`config.mk`:
```
export PLATFORM = ihp-sg13g2
export DESIGN_NAME = tail_light_monitor
export DESIGN_NICKNAME = d
export VERILOG_FILES = /design/src/rtl/tail_light_monitor.sv
export SDC_FILE = /design/constraint.sdc
export NUM_CORES = 1
export LEC_CHECK = 0
export BUFFER_PORTS_ARGS = -buffer_cell sg13g2_buf_2
export CAP_MARGIN = 15
export CORE_MARGIN = 25
export CORE_UTILIZATION = 30
export DETAILED_ROUTE_END_ITERATION = 10
export GPL_ROUTABILITY_DRIVEN = 1
export GPL_TIMING_DRIVEN = 0
export PLACE_DENSITY = 0.54
export SETUP_SLACK_MARGIN = 0.15
export SLEW_MARGIN = 0
export SYNTH_ARGS = -nofsm -noshare
export SYNTH_HDL_FRONTEND = slang
export SYNTH_SLANG_ARGS = --single-unit
```
`constraint.sdc`:
```
create_clock -name clk -period 5.1 [get_ports clk]
set_clock_uncertainty 0.15 [all_clocks]
set_input_delay 0.765 -clock clk [delete_from_list [all_inputs] [get_ports clk]]
set_output_delay 0.765 -clock clk [all_outputs]
set_load 0.02 [all_outputs]
```
`src/rtl/tail_light_monitor.sv`:
```
// Tail-light bus checker: per-lamp duty over WINDOW samples -> OFF/DIM/ON, turn-sequence decode, error tracking.
// Latency: one cycle from a window's last sample to frame_valid; no backpressure, samples every cycle.
// Optional TAIL_DIM_CHECK_EN adds dim_fault (unlit lamps must glow dim).
module tail_light_monitor #(
    parameter int WINDOW     = 16,
    parameter int ON_THRESH  = 12,
    parameter int DIM_THRESH = 1
) (
    input  logic        clk,
    input  logic        reset,
    input  logic [5:0]  light,
    input  logic        err_clr,
    output logic        frame_valid,
    output logic [11:0] lamp_state,
    output logic        left_active,
    output logic        right_active,
    output logic [1:0]  phase,
    output logic        seq_error,
`ifdef TAIL_DIM_CHECK_EN
    output logic [7:0]  error_count,
    output logic        dim_fault
`else
    output logic [7:0]  error_count
`endif
);

    localparam int CW = $clog2(WINDOW + 1);
    localparam int WW = $clog2(WINDOW);
    localparam logic [WW-1:0] WIN_LAST = WW'(WINDOW - 1);
    localparam logic [CW-1:0] ON_T     = CW'(ON_THRESH);
    localparam logic [CW-1:0] DIM_T    = CW'(DIM_THRESH);
    localparam logic [1:0] CLS_OFF = 2'b00;
    localparam logic [1:0] CLS_DIM = 2'b01;
    localparam logic [1:0] CLS_ON  = 2'b10;

    typedef enum logic [2:0] {
        ST_IDLE, ST_L1, ST_L2, ST_L3, ST_R1, ST_R2, ST_R3
    } state_t;

    logic [WW-1:0] win_cnt;
    logic [CW-1:0] lamp_cnt [6];
    logic [CW-1:0] cnt_nxt  [6];
    logic [1:0]    cls      [6];
    logic [11:0]   cls_vec;
    logic [5:0]    on_set;
    logic          win_end;
    state_t        state;
    state_t        frame_state;
    logic          frame_ok;
    logic          trans_ok;
    logic          err_evt;

    function automatic logic [1:0] phase_of(input state_t s);
        case (s)
            ST_L1, ST_R1: phase_of = 2'd1;
            ST_L2, ST_R2: phase_of = 2'd2;
            ST_L3, ST_R3: phase_of = 2'd3;
            default:      phase_of = 2'd0;
        endcase
    endfunction

    // Classification includes the sample arriving on the window's last cycle.
    always_comb begin
        win_end = (win_cnt == WIN_LAST);
        cls_vec = '0;
        on_set  = '0;
        for (int i = 0; i < 6; i++) begin
            cnt_nxt[i] = lamp_cnt[i] + CW'(light[i]);
            cls[i]     = CLS_OFF;
            if (cnt_nxt[i] >= ON_T)
                cls[i] = CLS_ON;
            else if (cnt_nxt[i] >= DIM_T)
                cls[i] = CLS_DIM;
            cls_vec[2*i +: 2] = cls[i];
            on_set[i]         = (cls[i] == CLS_ON);
        end
    end

    // Only fully lit lamps form the frame; DIM reads as unlit.
    always_comb begin
        frame_ok    = 1'b1;
        frame_state = ST_IDLE;
        case (on_set)
            6'b000000: frame_state = ST_IDLE;
            6'b001000: frame_state = ST_L1;
            6'b011000: frame_state = ST_L2;
            6'b111000: frame_state = ST_L3;
            6'b000100: frame_state = ST_R1;
            6'b000110: frame_state = ST_R2;
            6'b000111: frame_state = ST_R3;
            default:   frame_ok    = 1'b0;
        endcase
    end

    always_comb begin
        trans_ok = 1'b0;
        if (frame_state == ST_IDLE || frame_state == state) begin
            trans_ok = 1'b1;
        end else begin
            case (state)
                ST_IDLE: trans_ok = (frame_state == ST_L1) || (frame_state == ST_R1);
                ST_L1:   trans_ok = (frame_state == ST_L2);
                ST_L2:   trans_ok = (frame_state == ST_L3);
                ST_R1:   trans_ok = (frame_state == ST_R2);
                ST_R2:   trans_ok = (frame_state == ST_R3);
                default: trans_ok = 1'b0;
            endcase
        end
        err_evt = win_end && !(frame_ok && trans_ok);
    end

`ifdef TAIL_DIM_CHECK_EN
    logic any_off;
    always_comb begin
        any_off = 1'b0;
        for (int i = 0; i < 6; i++)
            if (cls[i] == CLS_OFF)
                any_off = 1'b1;
    end
`endif

    always_ff @(posedge clk) begin
        if (reset) begin
            win_cnt      <= '0;
            for (int i = 0; i < 6; i++)
                lamp_cnt[i] <= '0;
            state        <= ST_IDLE;
            frame_valid  <= 1'b0;
            lamp_state   <= '0;
            left_active  <= 1'b0;
            right_active <= 1'b0;
            phase        <= 2'd0;
            seq_error    <= 1'b0;
            error_count  <= 8'd0;
`ifdef TAIL_DIM_CHECK_EN
            dim_fault    <= 1'b0;
`endif
        end else begin
            frame_valid <= win_end;
            if (win_end) begin
                win_cnt <= '0;
                for (int i = 0; i < 6; i++)
                    lamp_cnt[i] <= '0;
                state        <= frame_state;
                lamp_state   <= cls_vec;
                left_active  <= (frame_state inside {ST_L1, ST_L2, ST_L3});
                right_active <= (frame_state inside {ST_R1, ST_R2, ST_R3});
                phase        <= phase_of(frame_state);
`ifdef TAIL_DIM_CHECK_EN
                dim_fault    <= frame_ok && any_off;
`endif
            end else begin
                win_cnt <= win_cnt + WW'(1);
                for (int i = 0; i < 6; i++)
                    lamp_cnt[i] <= cnt_nxt[i];
            end

            // A coincident error beats err_clr and restarts the count at one.
            if (err_evt) begin
                seq_error <= 1'b1;
                if (err_clr)
                    error_count <= 8'd1;
                else if (error_count != 8'hff)
                    error_count <= error_count + 8'd1;
            end else if (err_clr) begin
                seq_error   <= 1'b0;
                error_count <= 8'd0;
            end
        end
    end

endmodule

```
==> metrics, run 1 <==
area grow syn2layout 26.3%; clock slew at reported path FFs 0.03 ns; first-pass GRT wire length 17500 um; synth warn 1; PD cells 179 nW/um^2; filler instances 1261; Core ar. 19700 um^2; Num CTS Buffers 17; share of the synthesized area in the top cell type 50.4%; final setup margin 2.60 ns; switching share of power 15.2%; io pins 35; CP Data Arrival Time 2.52 ns; Final ANT Viol Nets 0; most frequent cells in the layout 62 x dfrbpq_1, 62 x tiehi, 50 x nor2_1, 39 x nand2_1, 34 x buf_2; CTS Root Cell buf_8; CP max stage delay 0.22 ns; Post-CTS Resized 0; Placer Congestion 0.494; total grt overflow 0; Crit path top cell by count and4_1; CTS tree built; Max Clk Rate 0.400 GHz; Die Height 192 um; status finished, violations left; Yosys cell types 33; Final Hold Viols 0; initial core utilization 30.5%; IO buf count 33; Worst Setup Start Kind input port; Int Pwr 1.16 mW; largest net degree at the start of global routing 17; WL Metal3 5170 um; vias per cell 5.58; Slowest-stage cell, CP a22oi_1; proportion of layout cells with a drive suffix above 1 12.7%; RSZ-0062 raised after global routing false; ranking of synthesized cells by area dfrbpq_1 50%, nor2_1 6.0%, xnor2_1 5.3%, a21oi_1 4.8%, nand2_1 4.7%; Avg WL per Cell 22.2 um; Critical Path RT 5.12 ns; max_cap viols 0; switching power 0.207 mW; vias in the first global route 2869; Pleak 792 nW; Util after Layout 38.5%; DR WL Metal4 44 um; Slew headroom 86.2%; DP HPWL 8230 um; Max clock buf depth 2; critical path type in -> reg; post-route setup TNS 0 ns; total vias in the final route 2717; Final Critical Period 2.50 ns; die area 36700 um^2; register area share after synthesis 50.4%; hold_sp lamp_state[4]$_SDFFE_PP0P_; CP Capture Type flip-flop; Metal2 Routed Length 5620 um; worst reg2reg startpoint lamp_cnt[2][3]$_SDFF_PN0_; syn avg cell area 16.6 um^2; Die X 192 um; period utilization 49.0%; Clock power frac 47.4%; H-tree depth 4; Hold-fix buffers, CTS 0; cell count after synthesis 363; antenna violations before repair 0; DRC viols 0; num tapcells 0; Initial DRT Pass Iterations 4; max-fanout violation count 1; DRT iter0 DRCs 151; GRT Util Overall 4.21%; cell taking the most area after synthesis dfrbpq_1; CP startpoint light[0]; Slew @ Worst Pin 0.345 ns; logic gate share of total power 2.6%; Clock Sinks 62; critical path, cell by cell buf_2, and4_1, a22oi_1, nor2_2, and2_2, a21oi_2, xor2_1, and4_1, buf_8, buf_1, nor4_2, mux2_1; antenna diode count 0; postcts setup bufs 0; part of the power in registers 50.0%; Hold/Removal Path Class reg -> reg; failing checks fanout limit; Place WS 2.31 ns; max-slew violation count 0; Final nets 496; critical path peak fanout 8; final setup violation count 0; Hold Slack 0.141 ns; VDD IR-drop max 2.04 mV; final WL 10800 um; synthesis-stage register bit count 62; Clk Latency, worst-skew pair 0.29 ns; Post-Syn Area 6020 um^2; Row Count 37
[logic make-up (layout without fill, tap and decap cells)]
| family | after synthesis | after routing | synth area share [%] |
|---|---|---|---|
| xor+xnor | 38 | 38 | 9.16 |
| buf+inv | 27 | 90 | 3.55 |
| flops | 62 | 62 | 50.4 |
| simple gates | 173 | 173 | 25.9 |
| compound gates | 56 | 56 | 9.03 |
| mux | 6 | 6 | 1.81 |
| other cells | 1 | 62 | 0.120 |
[synthesized netlist by cell type (all sizes together)]
master	count
a221oi	3
nand3b	3
nand2	39
nor3	4
and3	4
or2	4
nand2b	6
nor4	8
a21oi	33
nand4	9
nor2b	2
dfrbpq	62
buf	15
o21ai	12
inv	12
or4	2
or3	1
a22oi	8
nand3	16
mux2	6
and4	9
xor2	16
tiehi	1
nor2	51
and2	15
xnor2	22
[power by group through the flow]
| stage | logic, mW | clock network [mW] | registers, mW |
|---|---|---|---|
| 2_1_floorplan | 0.0251 | 0 | 0.685 |
| 3_3_place_gp | 0.0331 | 0 | 0.687 |
| 3_5_place_dp | 0.0347 | 0 | 0.688 |
| 4_1_cts | 0.0351 | 0.661 | 0.682 |
| 5_1_grt | 0.0412 | 0.683 | 0.683 |
| 6_report | 0.0351 | 0.647 | 0.682 |
[metal layers]
metal	up-vias	track usage, %	share of wire (%)
Metal5	-	0	0
Metal4	0	0	0.41
Metal3	12	7.49	48
Metal2	1218	9.54	52
Metal1	1487	-	-
[layout make-up]
cell class	instances	area (um^2)	area share (%)
multi-input cells	273	2770	36.4
clock buffers	17	749	9.85
clock inverters	2	10.9	0.143
tie cells	62	450	5.92
repair buffers	44	379	4.99
plain buffers	15	149	1.96
flip-flops and latches	62	3040	39.9
inverters	12	65.3	0.859
[registers in the layout, indices dropped and copies added, names as in the netlist]
| register | cells |
|---|---|
| lamp_state | 12 |
| frame_valid | 1 |
| state | 2 |
| lamp_cnt | 30 |
| phase | 2 |
| seq_error | 1 |
| win_cnt | 4 |
| error_count | 8 |
| right_active | 1 |
| left_active | 1 |
[final timing paths]
path	depth (start not counted)	slack [ns]	end
setup / recovery	12	2.60	error_count[1]$_SDFFE_PP0P_
hold / removal	2	0.14	lamp_state[4]$_SDFFE_PP0P_
setup reg to reg	11	2.89	error_count[0]$_SDFFE_PP0P_
hold reg to reg	2	0.14	lamp_state[4]$_SDFFE_PP0P_
[critical path: cells and delay by family]
kind,cells,cell delay (ns)
muxes,1,0.19
buffers and inverters,3,0.31
and+or+nand+nor,5,0.86
xor gates and xnor gates,1,0.10
AOI/OAI and AO/OA,2,0.29
[stage by stage]
| step | instances | power (mW) | instance area (um^2) |
|---|---|---|---|
| final | 487 | 1.36 | 7610 |
| after global routing | 487 | 1.41 | 7610 |
| after CTS | 487 | 1.38 | 7610 |
| after detailed placement | 468 | 0.722 | 6850 |
| after global placement | 457 | 0.720 | 6770 |
| after floorplan | 424 | 0.711 | 6470 |
Note: power is estimated with default switching activity, not from simulation.
==> run 2: changes to the inputs <==
- PLACE_DENSITY: 0.54 -> 0.55
- clock period: 5.1 -> 2 ns (I/O delays scaled with it)
==> run 2 against run 1 <==
Compared with the run above: routed wire length increased by 23%; utilization grew 5.3 points; combinational power rose to 2.9 times the previous value; critical path type is now reg -> reg; global-route usage rose by 0.66 points; the flow finishes with violations (fanout limit, setup timing); first-iteration DRC count shrank 2.6%.
==> metrics, run 2 (same netlist as run 1, synthesis figures left out) <==
proportion of layout cells with a drive suffix above 1 19.4% (+6.6 points); worst flop-to-flop path endpoint error_count[1]$_SDFFE_PP0P_; Clk Latency, worst-skew pair 0.29 ns (about the same); Final Hold Viols 0 (unchanged); critical path, cell by cell nand4_1, a22oi_1, buf_1, nor2b_2, and2_2, buf_1, a21oi_2, o21ai_1, o21ai_1, buf_4, buf_16, nor4_2, mux2_1; GRT Util Overall 4.87% (+0.66 points); vias per cell 5.58 (about the same); Largest register FFs 30 (unchanged); final setup violation count 9 (+9); final WL 13300 um (+23%); Die X 192 um (unchanged); Slew @ Worst Pin 0.222 ns (-0.123 ns); first-pass GRT wire length 20100 um (+15%); Die Height 192 um (unchanged); Register Area 3070 um^2 (+1.1%); most frequent cells in the layout 100 x buf_1, 62 x tiehi, 48 x nor2_1, 48 x buf_2, 43 x dfrbpq_1; total vias in the final route 3287 (+21%); Critical Path RT 2.02 ns (-3.10 ns); CP max stage delay 0.20 ns (-0.02 ns); power consumption 3.49 mW (+160%); DP HPWL 8290 um (+0.63%); Hold/Removal Path Class in -> reg; area of the multi-input gates 2820 um^2 (+2.0%); Slew headroom 91.1% (+4.9 points); Util after Layout 43.8% (+5.3 points); Initial DRT Pass Iterations 4 (unchanged); Final Critical Period 2.10 ns; DR WL Metal4 994 um (+2200%); die area 36700 um^2 (unchanged); VDD IR-drop max 5.70 mV (+180%); Top reg by flops lamp_cnt; Metal2 Routed Length 6980 um (+24%); Avg WL per Cell 22.6 um (+1.8%); Worst Reg-to-Reg Cells 13 (+2); CP Data Arrival Time 2.12 ns (-0.40 ns); CP Capture Type flip-flop; IO buf count 33 (unchanged); antenna violations before repair 0 (unchanged); area grow syn2layout 43.5%; Num CTS Buffers 17 (unchanged); Place WS -0.354 ns (-2.66 ns); Final nets 598 (+21%); PD cells 404 nW/um^2 (+130%); initial core utilization 30.5% (unchanged); Hold Slack 0.0789 ns (-0.0625 ns); clock slew at reported path FFs 0.03 ns (about the same); Slowest-stage cell, CP dfrbpq_2; io pins 35 (unchanged); most common cell after layout, fill and taps aside buf_1; H-tree depth 4 (unchanged); Clock Sinks 62 (unchanged); failing checks fanout limit, setup timing; hold depth 2 (unchanged); Worst Setup Start Kind flip-flop; largest registers lamp_cnt x30, lamp_state x12, error_count x8; worst reg2reg startpoint lamp_cnt[3][0]$_SDFF_PN0_; Pleak 742 nW (-6.3%); DRT iter0 DRCs 147 (-2.6%); WL Metal3 5310 um (+2.8%); largest net degree at the start of global routing 17 (unchanged); total grt overflow 0 (unchanged); Core ar. 19700 um^2 (unchanged); max-slew violation count 0 (unchanged); CTS Root Cell buf_8; critical path peak fanout 8 (unchanged); CTS tree built; vias in the first global route 3180 (+11%); Final ANT Viol Nets 0 (unchanged); final setup margin -0.0995 ns (-2.70 ns); Placer Congestion 0.502 (+1.5%); critical path type reg -> reg; filler instances 1212 (-3.9%); DRC viols 0 (unchanged); Max clock buf depth 2 (unchanged); status finished, violations left; num tapcells 0 (unchanged); RSZ-0062 raised after global routing true; period utilization 105%; hold_sp reset; hold endpoint seq_error$_SDFFE_PP0P_; antenna diode count 0 (unchanged); max_cap viols 0 (unchanged); Worst R2R Setup Slack -0.1 ns (-2.99 ns); Max Clk Rate 0.476 GHz; Hold-fix buffers, CTS 0 (unchanged); Row Count 37 (unchanged); max-fanout violation count 1 (unchanged)
[run 2: cell types whose count changed in the layout (fill, tap and decap cells not counted), sizes merged]
cell,previous run,this run
buf,76,178
[run 2: what timing repair did]
item / 4_1_cts / 5_1_grt
endpoints found under the setup margin: 10 / 16
resized for setup: 26 / 37
pin swaps: 21 / 25
setup buffers: 76 / 26
[run 2: critical path, delay by kind of cell (launching register included)]
| family | cells | cell delay, ns |
|---|---|---|
| buf+inv | 4 | 0.40 |
| simple gates | 4 | 0.58 |
| flops | 1 | 0.20 |
| compound gates | 4 | 0.46 |
| mux | 1 | 0.20 |
[run 2: per-stage QoR]
stage / TNS [ns] / std cells / instance area, um^2
6_report: -0.478 / 589 / 8640
5_1_grt: -1.58 / 589 / 8640
4_1_cts: 0 / 563 / 8250
3_5_place_dp: -2.58 / 468 / 6850
3_3_place_gp: -0.701 / 457 / 6770
2_1_floorplan: 0 / 424 / 6470
[run 2: final cells by class]
class / count / share of cell area, %
Multi-Input combinational cell: 273 / 32.6
Inverter: 12 / 0.756
Clock buffer: 17 / 8.67
Buffer: 15 / 1.78
Sequential cell: 62 / 35.5
Timing Repair Buffer: 146 / 15.3
Clock inverter: 2 / 0.126
Tie cell: 62 / 5.21
[run 2: power breakdown]
part / internal, mW / switching [mW]
registers: 1.72 / 0.0216
clock network: 1.20 / 0.448
logic: 0.0403 / 0.0602
total: 2.96 / 0.530
[run 2: how the worst max path moves through the flow]
| stage | start | to | cells after the start |
|---|---|---|---|
| detailed placement | light[3] | error_count[0]$_SDFFE_PP0P_ | 12 |
| global placement | light[0] | error_count[1]$_SDFFE_PP0P_ | 11 |
| CTS | lamp_cnt[3][3]$_SDFF_PN0_ | error_count[1]$_SDFFE_PP0P_ | 11 |
| finish | lamp_cnt[3][0]$_SDFF_PN0_ | error_count[1]$_SDFFE_PP0P_ | 13 |
| floorplan | light[0] | error_count[1]$_SDFFE_PP0P_ | 10 |
| global route | lamp_cnt[0][0]$_SDFF_PN0_ | lamp_state[0]$_SDFFE_PP0P_ | 22 |
[run 2: routing by layer]
| metal | part of all wire [%] | track usage, % | up-vias |
|---|---|---|---|
| Metal1 | - | - | 1690 |
| Metal2 | 52 | 12.3 | 1466 |
| Metal4 | 7.5 | 0.707 | 4 |
| Metal3 | 40 | 7.18 | 127 |
| Metal5 | 0.31 | 0 | - |
==> run 3: changes to the inputs <==
- ABC_AREA: unset -> 1
- PLACE_DENSITY: 0.55 -> 0.56
==> run 3 against run 2 <==
Compared with the run above: the flow still finishes with violations (fanout limit, setup timing); die area decreased by 2.9%; sequential cell count stayed put; first-iteration DRC count grew 2.7%; sequential share of layout area increased by 4.1 points; worst setup slack got worse by 0.018 ns.
==> metrics, run 3 <==
initial core utilization 30.8% (+0.27 points); Die X 189 um (-1.4%); H-tree depth 4 (unchanged); DRC viols 0 (unchanged); max-slew violation count 0 (unchanged); vias per cell 5.19 (-6.9%); Final Hold Viols 0 (unchanged); count leader, synth nand2_1; total vias in the final route 2986 (-9.2%); proportion of layout cells with a drive suffix above 1 21.0% (+1.7 points); most frequent cells in the layout 73 x buf_1, 62 x tiehi, 57 x dfrbpq_1, 55 x nand2_1, 47 x nand3_1; synthesis-stage register bit count 62 (unchanged); Final nets 584 (-2.3%); CP delay by family, top buffers and inverters; total grt overflow 0 (unchanged); Crit path top cell by count buf_1; PD cells 364 nW/um^2 (-9.8%); syn avg cell area 15.0 um^2 (-9.3%); max_cap viols 0 (unchanged); DR WL Metal4 392 um (-61%); status finished, violations left; failing checks fanout limit, setup timing; power consumption 2.80 mW (-20%); Final ANT Viol Nets 0 (unchanged); Worst Setup Start Kind flip-flop; Core ar. 18800 um^2 (-4.7%); Critical Path RT 2.05 ns (+0.03 ns); clock slew at reported path FFs 0.03 ns (about the same); CTS tree built; hold endpoint lamp_cnt[2][0]$_SDFF_PN0_; Buffers & Inverters on Critical Path 10 (+6); Metal2 Routed Length 6530 um (-6.4%); Pleak 725 nW (-2.3%); synth warn 1 (unchanged); GRT Util Overall 4.51% (-0.36 points); dpl cells 487 (+4.1%); Yosys cell types 23 (-30%); num tapcells 0 (unchanged); cell taking the most area after synthesis dfrbpq_1; Final Critical Period 2.12 ns (+0.0180 ns); Slew headroom 89.4% (-1.7 points); register area share after synthesis 52.4% (+2.0 points); RSZ-0062 raised after global routing true; Die Height 189 um (-1.4%); cell count after synthesis 385 (+6.1%); highest metal used Metal4; Max Clk Rate 0.472 GHz (-0.85%); CP Data Arrival Time 2.17 ns (+0.05 ns); DRT iter0 DRCs 151 (+2.7%); Avg WL per Cell 20.6 um (-9.0%); Hold/Removal Path Class in -> reg; die area 35700 um^2 (-2.9%); Num CTS Buffers 17 (unchanged); filler instances 1208 (-0.33%); io pins 35 (unchanged); Row Count 36 (-2.7%); IO buf count 33 (unchanged); Slowest-stage cell, CP dfrbpq_2; Area after DPL 6600 um^2 (-3.7%); Register Area 3050 um^2 (-0.83%); dominant synthesized flop cell dfrbpq_1; final WL 11800 um (-11%); max-fanout violation count 1 (unchanged); largest registers lamp_cnt x30, lamp_state x12, error_count x8; first-pass GRT wire length 18300 um (-8.9%); VDD IR-drop max 3.56 mV (-38%); period utilization 106% (+0.90 points); area of the multi-input gates 2610 um^2 (-7.3%); critical path type reg -> reg; WL Metal3 4920 um (-7.4%); worst reg2reg startpoint lamp_cnt[4][0]$_SDFF_PN0_; DP HPWL 8200 um (-1.1%); Initial DRT Pass Iterations 4 (unchanged); CTS Root Cell buf_4; final setup violation count 9 (unchanged); Post-Syn Area 5790 um^2 (-3.9%); Clock Sinks 62 (unchanged); Max clock buf depth 2 (unchanged); Worst Reg-to-Reg Cells 18 (+5); most common cell after layout, fill and taps aside buf_1; Largest register FFs 30 (unchanged); worst flop-to-flop path endpoint right_active$_SDFFE_PP0P_; synth cell count leaders 72 x nand2_1, 62 x dfrbpq_1, 50 x nor2_1; ranking of synthesized cells by area dfrbpq_1 52%, nand2_1 9.0%, nand3_1 7.4%, nor2_1 6.3%, xnor2_1 4.3%; area grow syn2layout 32.6%; Worst R2R Setup Slack -0.12 ns (-0.02 ns); final setup margin -0.117 ns (-0.0180 ns); Top reg by flops lamp_cnt; design area 7680 um^2 (-11%); share of the synthesized area in the top cell type 52.4% (+2.0 points); hold_sp light[2]; hold depth 3 (+1); Placer Congestion 0.473 (-5.7%); CP max stage delay 0.20 ns (about the same); largest net degree at the start of global routing 17 (unchanged); Final Non-Filler Cells 575 (-2.4%); Clk Latency, worst-skew pair 0.34 ns (+0.05 ns); vias in the first global route 2983 (-6.2%); CP Capture Type flip-flop; critical path peak fanout 4 (-4); antenna diode count 0 (unchanged); critical path, cell by cell nand3_1, xnor2_1, nand2_2, nor2b_2, nand2_2, nor2_2, o21ai_1, buf_1, buf_1, buf_1, buf_1, buf_1, buf_1, buf_1, buf_1, buf_1, buf_2, o21ai_1; Slew @ Worst Pin 0.265 ns (+0.0432 ns); antenna violations before repair 0 (unchanged)
[run 3: worst register-to-register path, stage by stage, from the launching register on]
cell      delay, ns
dfrbpq_2       0.20
nand3_1        0.13
xnor2_1        0.16
nand2_2        0.06
nor2b_2        0.14
nand2_2        0.08
nor2_2         0.11
o21ai_1        0.17
buf_1          0.11
buf_1          0.07
buf_1          0.06
buf_1          0.06
buf_1          0.07
buf_1          0.07
buf_1          0.07
buf_1          0.06
buf_1          0.07
buf_2          0.08
o21ai_1        0.08
[run 3: where the power goes]
part / internal (mW) / total (mW) / switching (mW)
clock: 0.605 / 0.963 / 0.357
combinational: 0.0422 / 0.108 / 0.0656
sequential: 1.71 / 1.73 / 0.0119
total: 2.36 / 2.80 / 0.435
[run 3: worst max path at each step]
stage | startpoint | endpoint | slack (ns) | cells past startpoint
after floorplan | light[1] | error_count[1]$_SDFFE_PP0P_ | 0.04 | 19
after global placement | light[1] | error_count[4]$_SDFFE_PP0P_ | -0.32 | 18
after detailed placement | light[1] | error_count[1]$_SDFFE_PP0P_ | -0.36 | 20
after CTS | lamp_cnt[5][1]$_SDFF_PN0_ | error_count[2]$_SDFFE_PP0P_ | -0.01 | 19
after global routing | lamp_cnt[0][0]$_SDFF_PN0_ | error_count[1]$_SDFFE_PP0P_ | -0.25 | 19
final | lamp_cnt[4][0]$_SDFF_PN0_ | right_active$_SDFFE_PP0P_ | -0.12 | 18
[run 3: cell families (layout without fill, tap and decap cells)]
family / count (synthesis) / count (layout) / share of synthesized area, %
AND/OR/NAND/NOR: 219 / 219 / 31.7
flip-flops: 62 / 62 / 52.4
AO/OA/AOI/OAI: 39 / 39 / 6.17
buffers and inverters: 44 / 173 / 4.57
XOR/XNOR: 20 / 20 / 5.01
other: 1 / 62 / 0.125
[run 3: layout make-up]
type | instances | share of cell area [%]
clock buffer | 17 | 5.11
timing repair buffer | 110 | 11.7
buffer | 7 | 0.756
sequential | 62 | 39.7
multi-input combinational | 278 | 34.1
inverter | 37 | 2.74
clock inverter | 2 | 0.142
tie | 62 | 5.86
[run 3: through the flow]
step	setup WS (ns)	hold slack, ns	utilization [%]	setup TNS, ns
floorplan	0.0362	0.0963	-	0
detailed placement	-0.361	0.117	35.1	-2.93
global placement	-0.323	0.110	34.8	-2.68
finish	-0.117	0.0555	40.8	-0.384
global route	-0.248	0.0313	40.8	-2.05
CTS	-0.0146	0.0353	39.3	-0.0274
[run 3: what timing repair did]
| item | 4_1_cts | 5_1_grt |
|---|---|---|
| setup endpoints to repair | 17 | 18 |
| setup buffers | 40 | 28 |
| pin swaps | 18 | 27 |
| hold buffers | 1 | 0 |
| gates resized for setup | 21 | 26 |
| hold endpoints to repair | 1 | 0 |
[run 3: per-layer routing]
layer,vias up,GRT usage (%)
Metal1,1620,-
Metal2,1292,11.3
Metal3,74,7.06
Metal4,0,0.173
Metal5,-,0
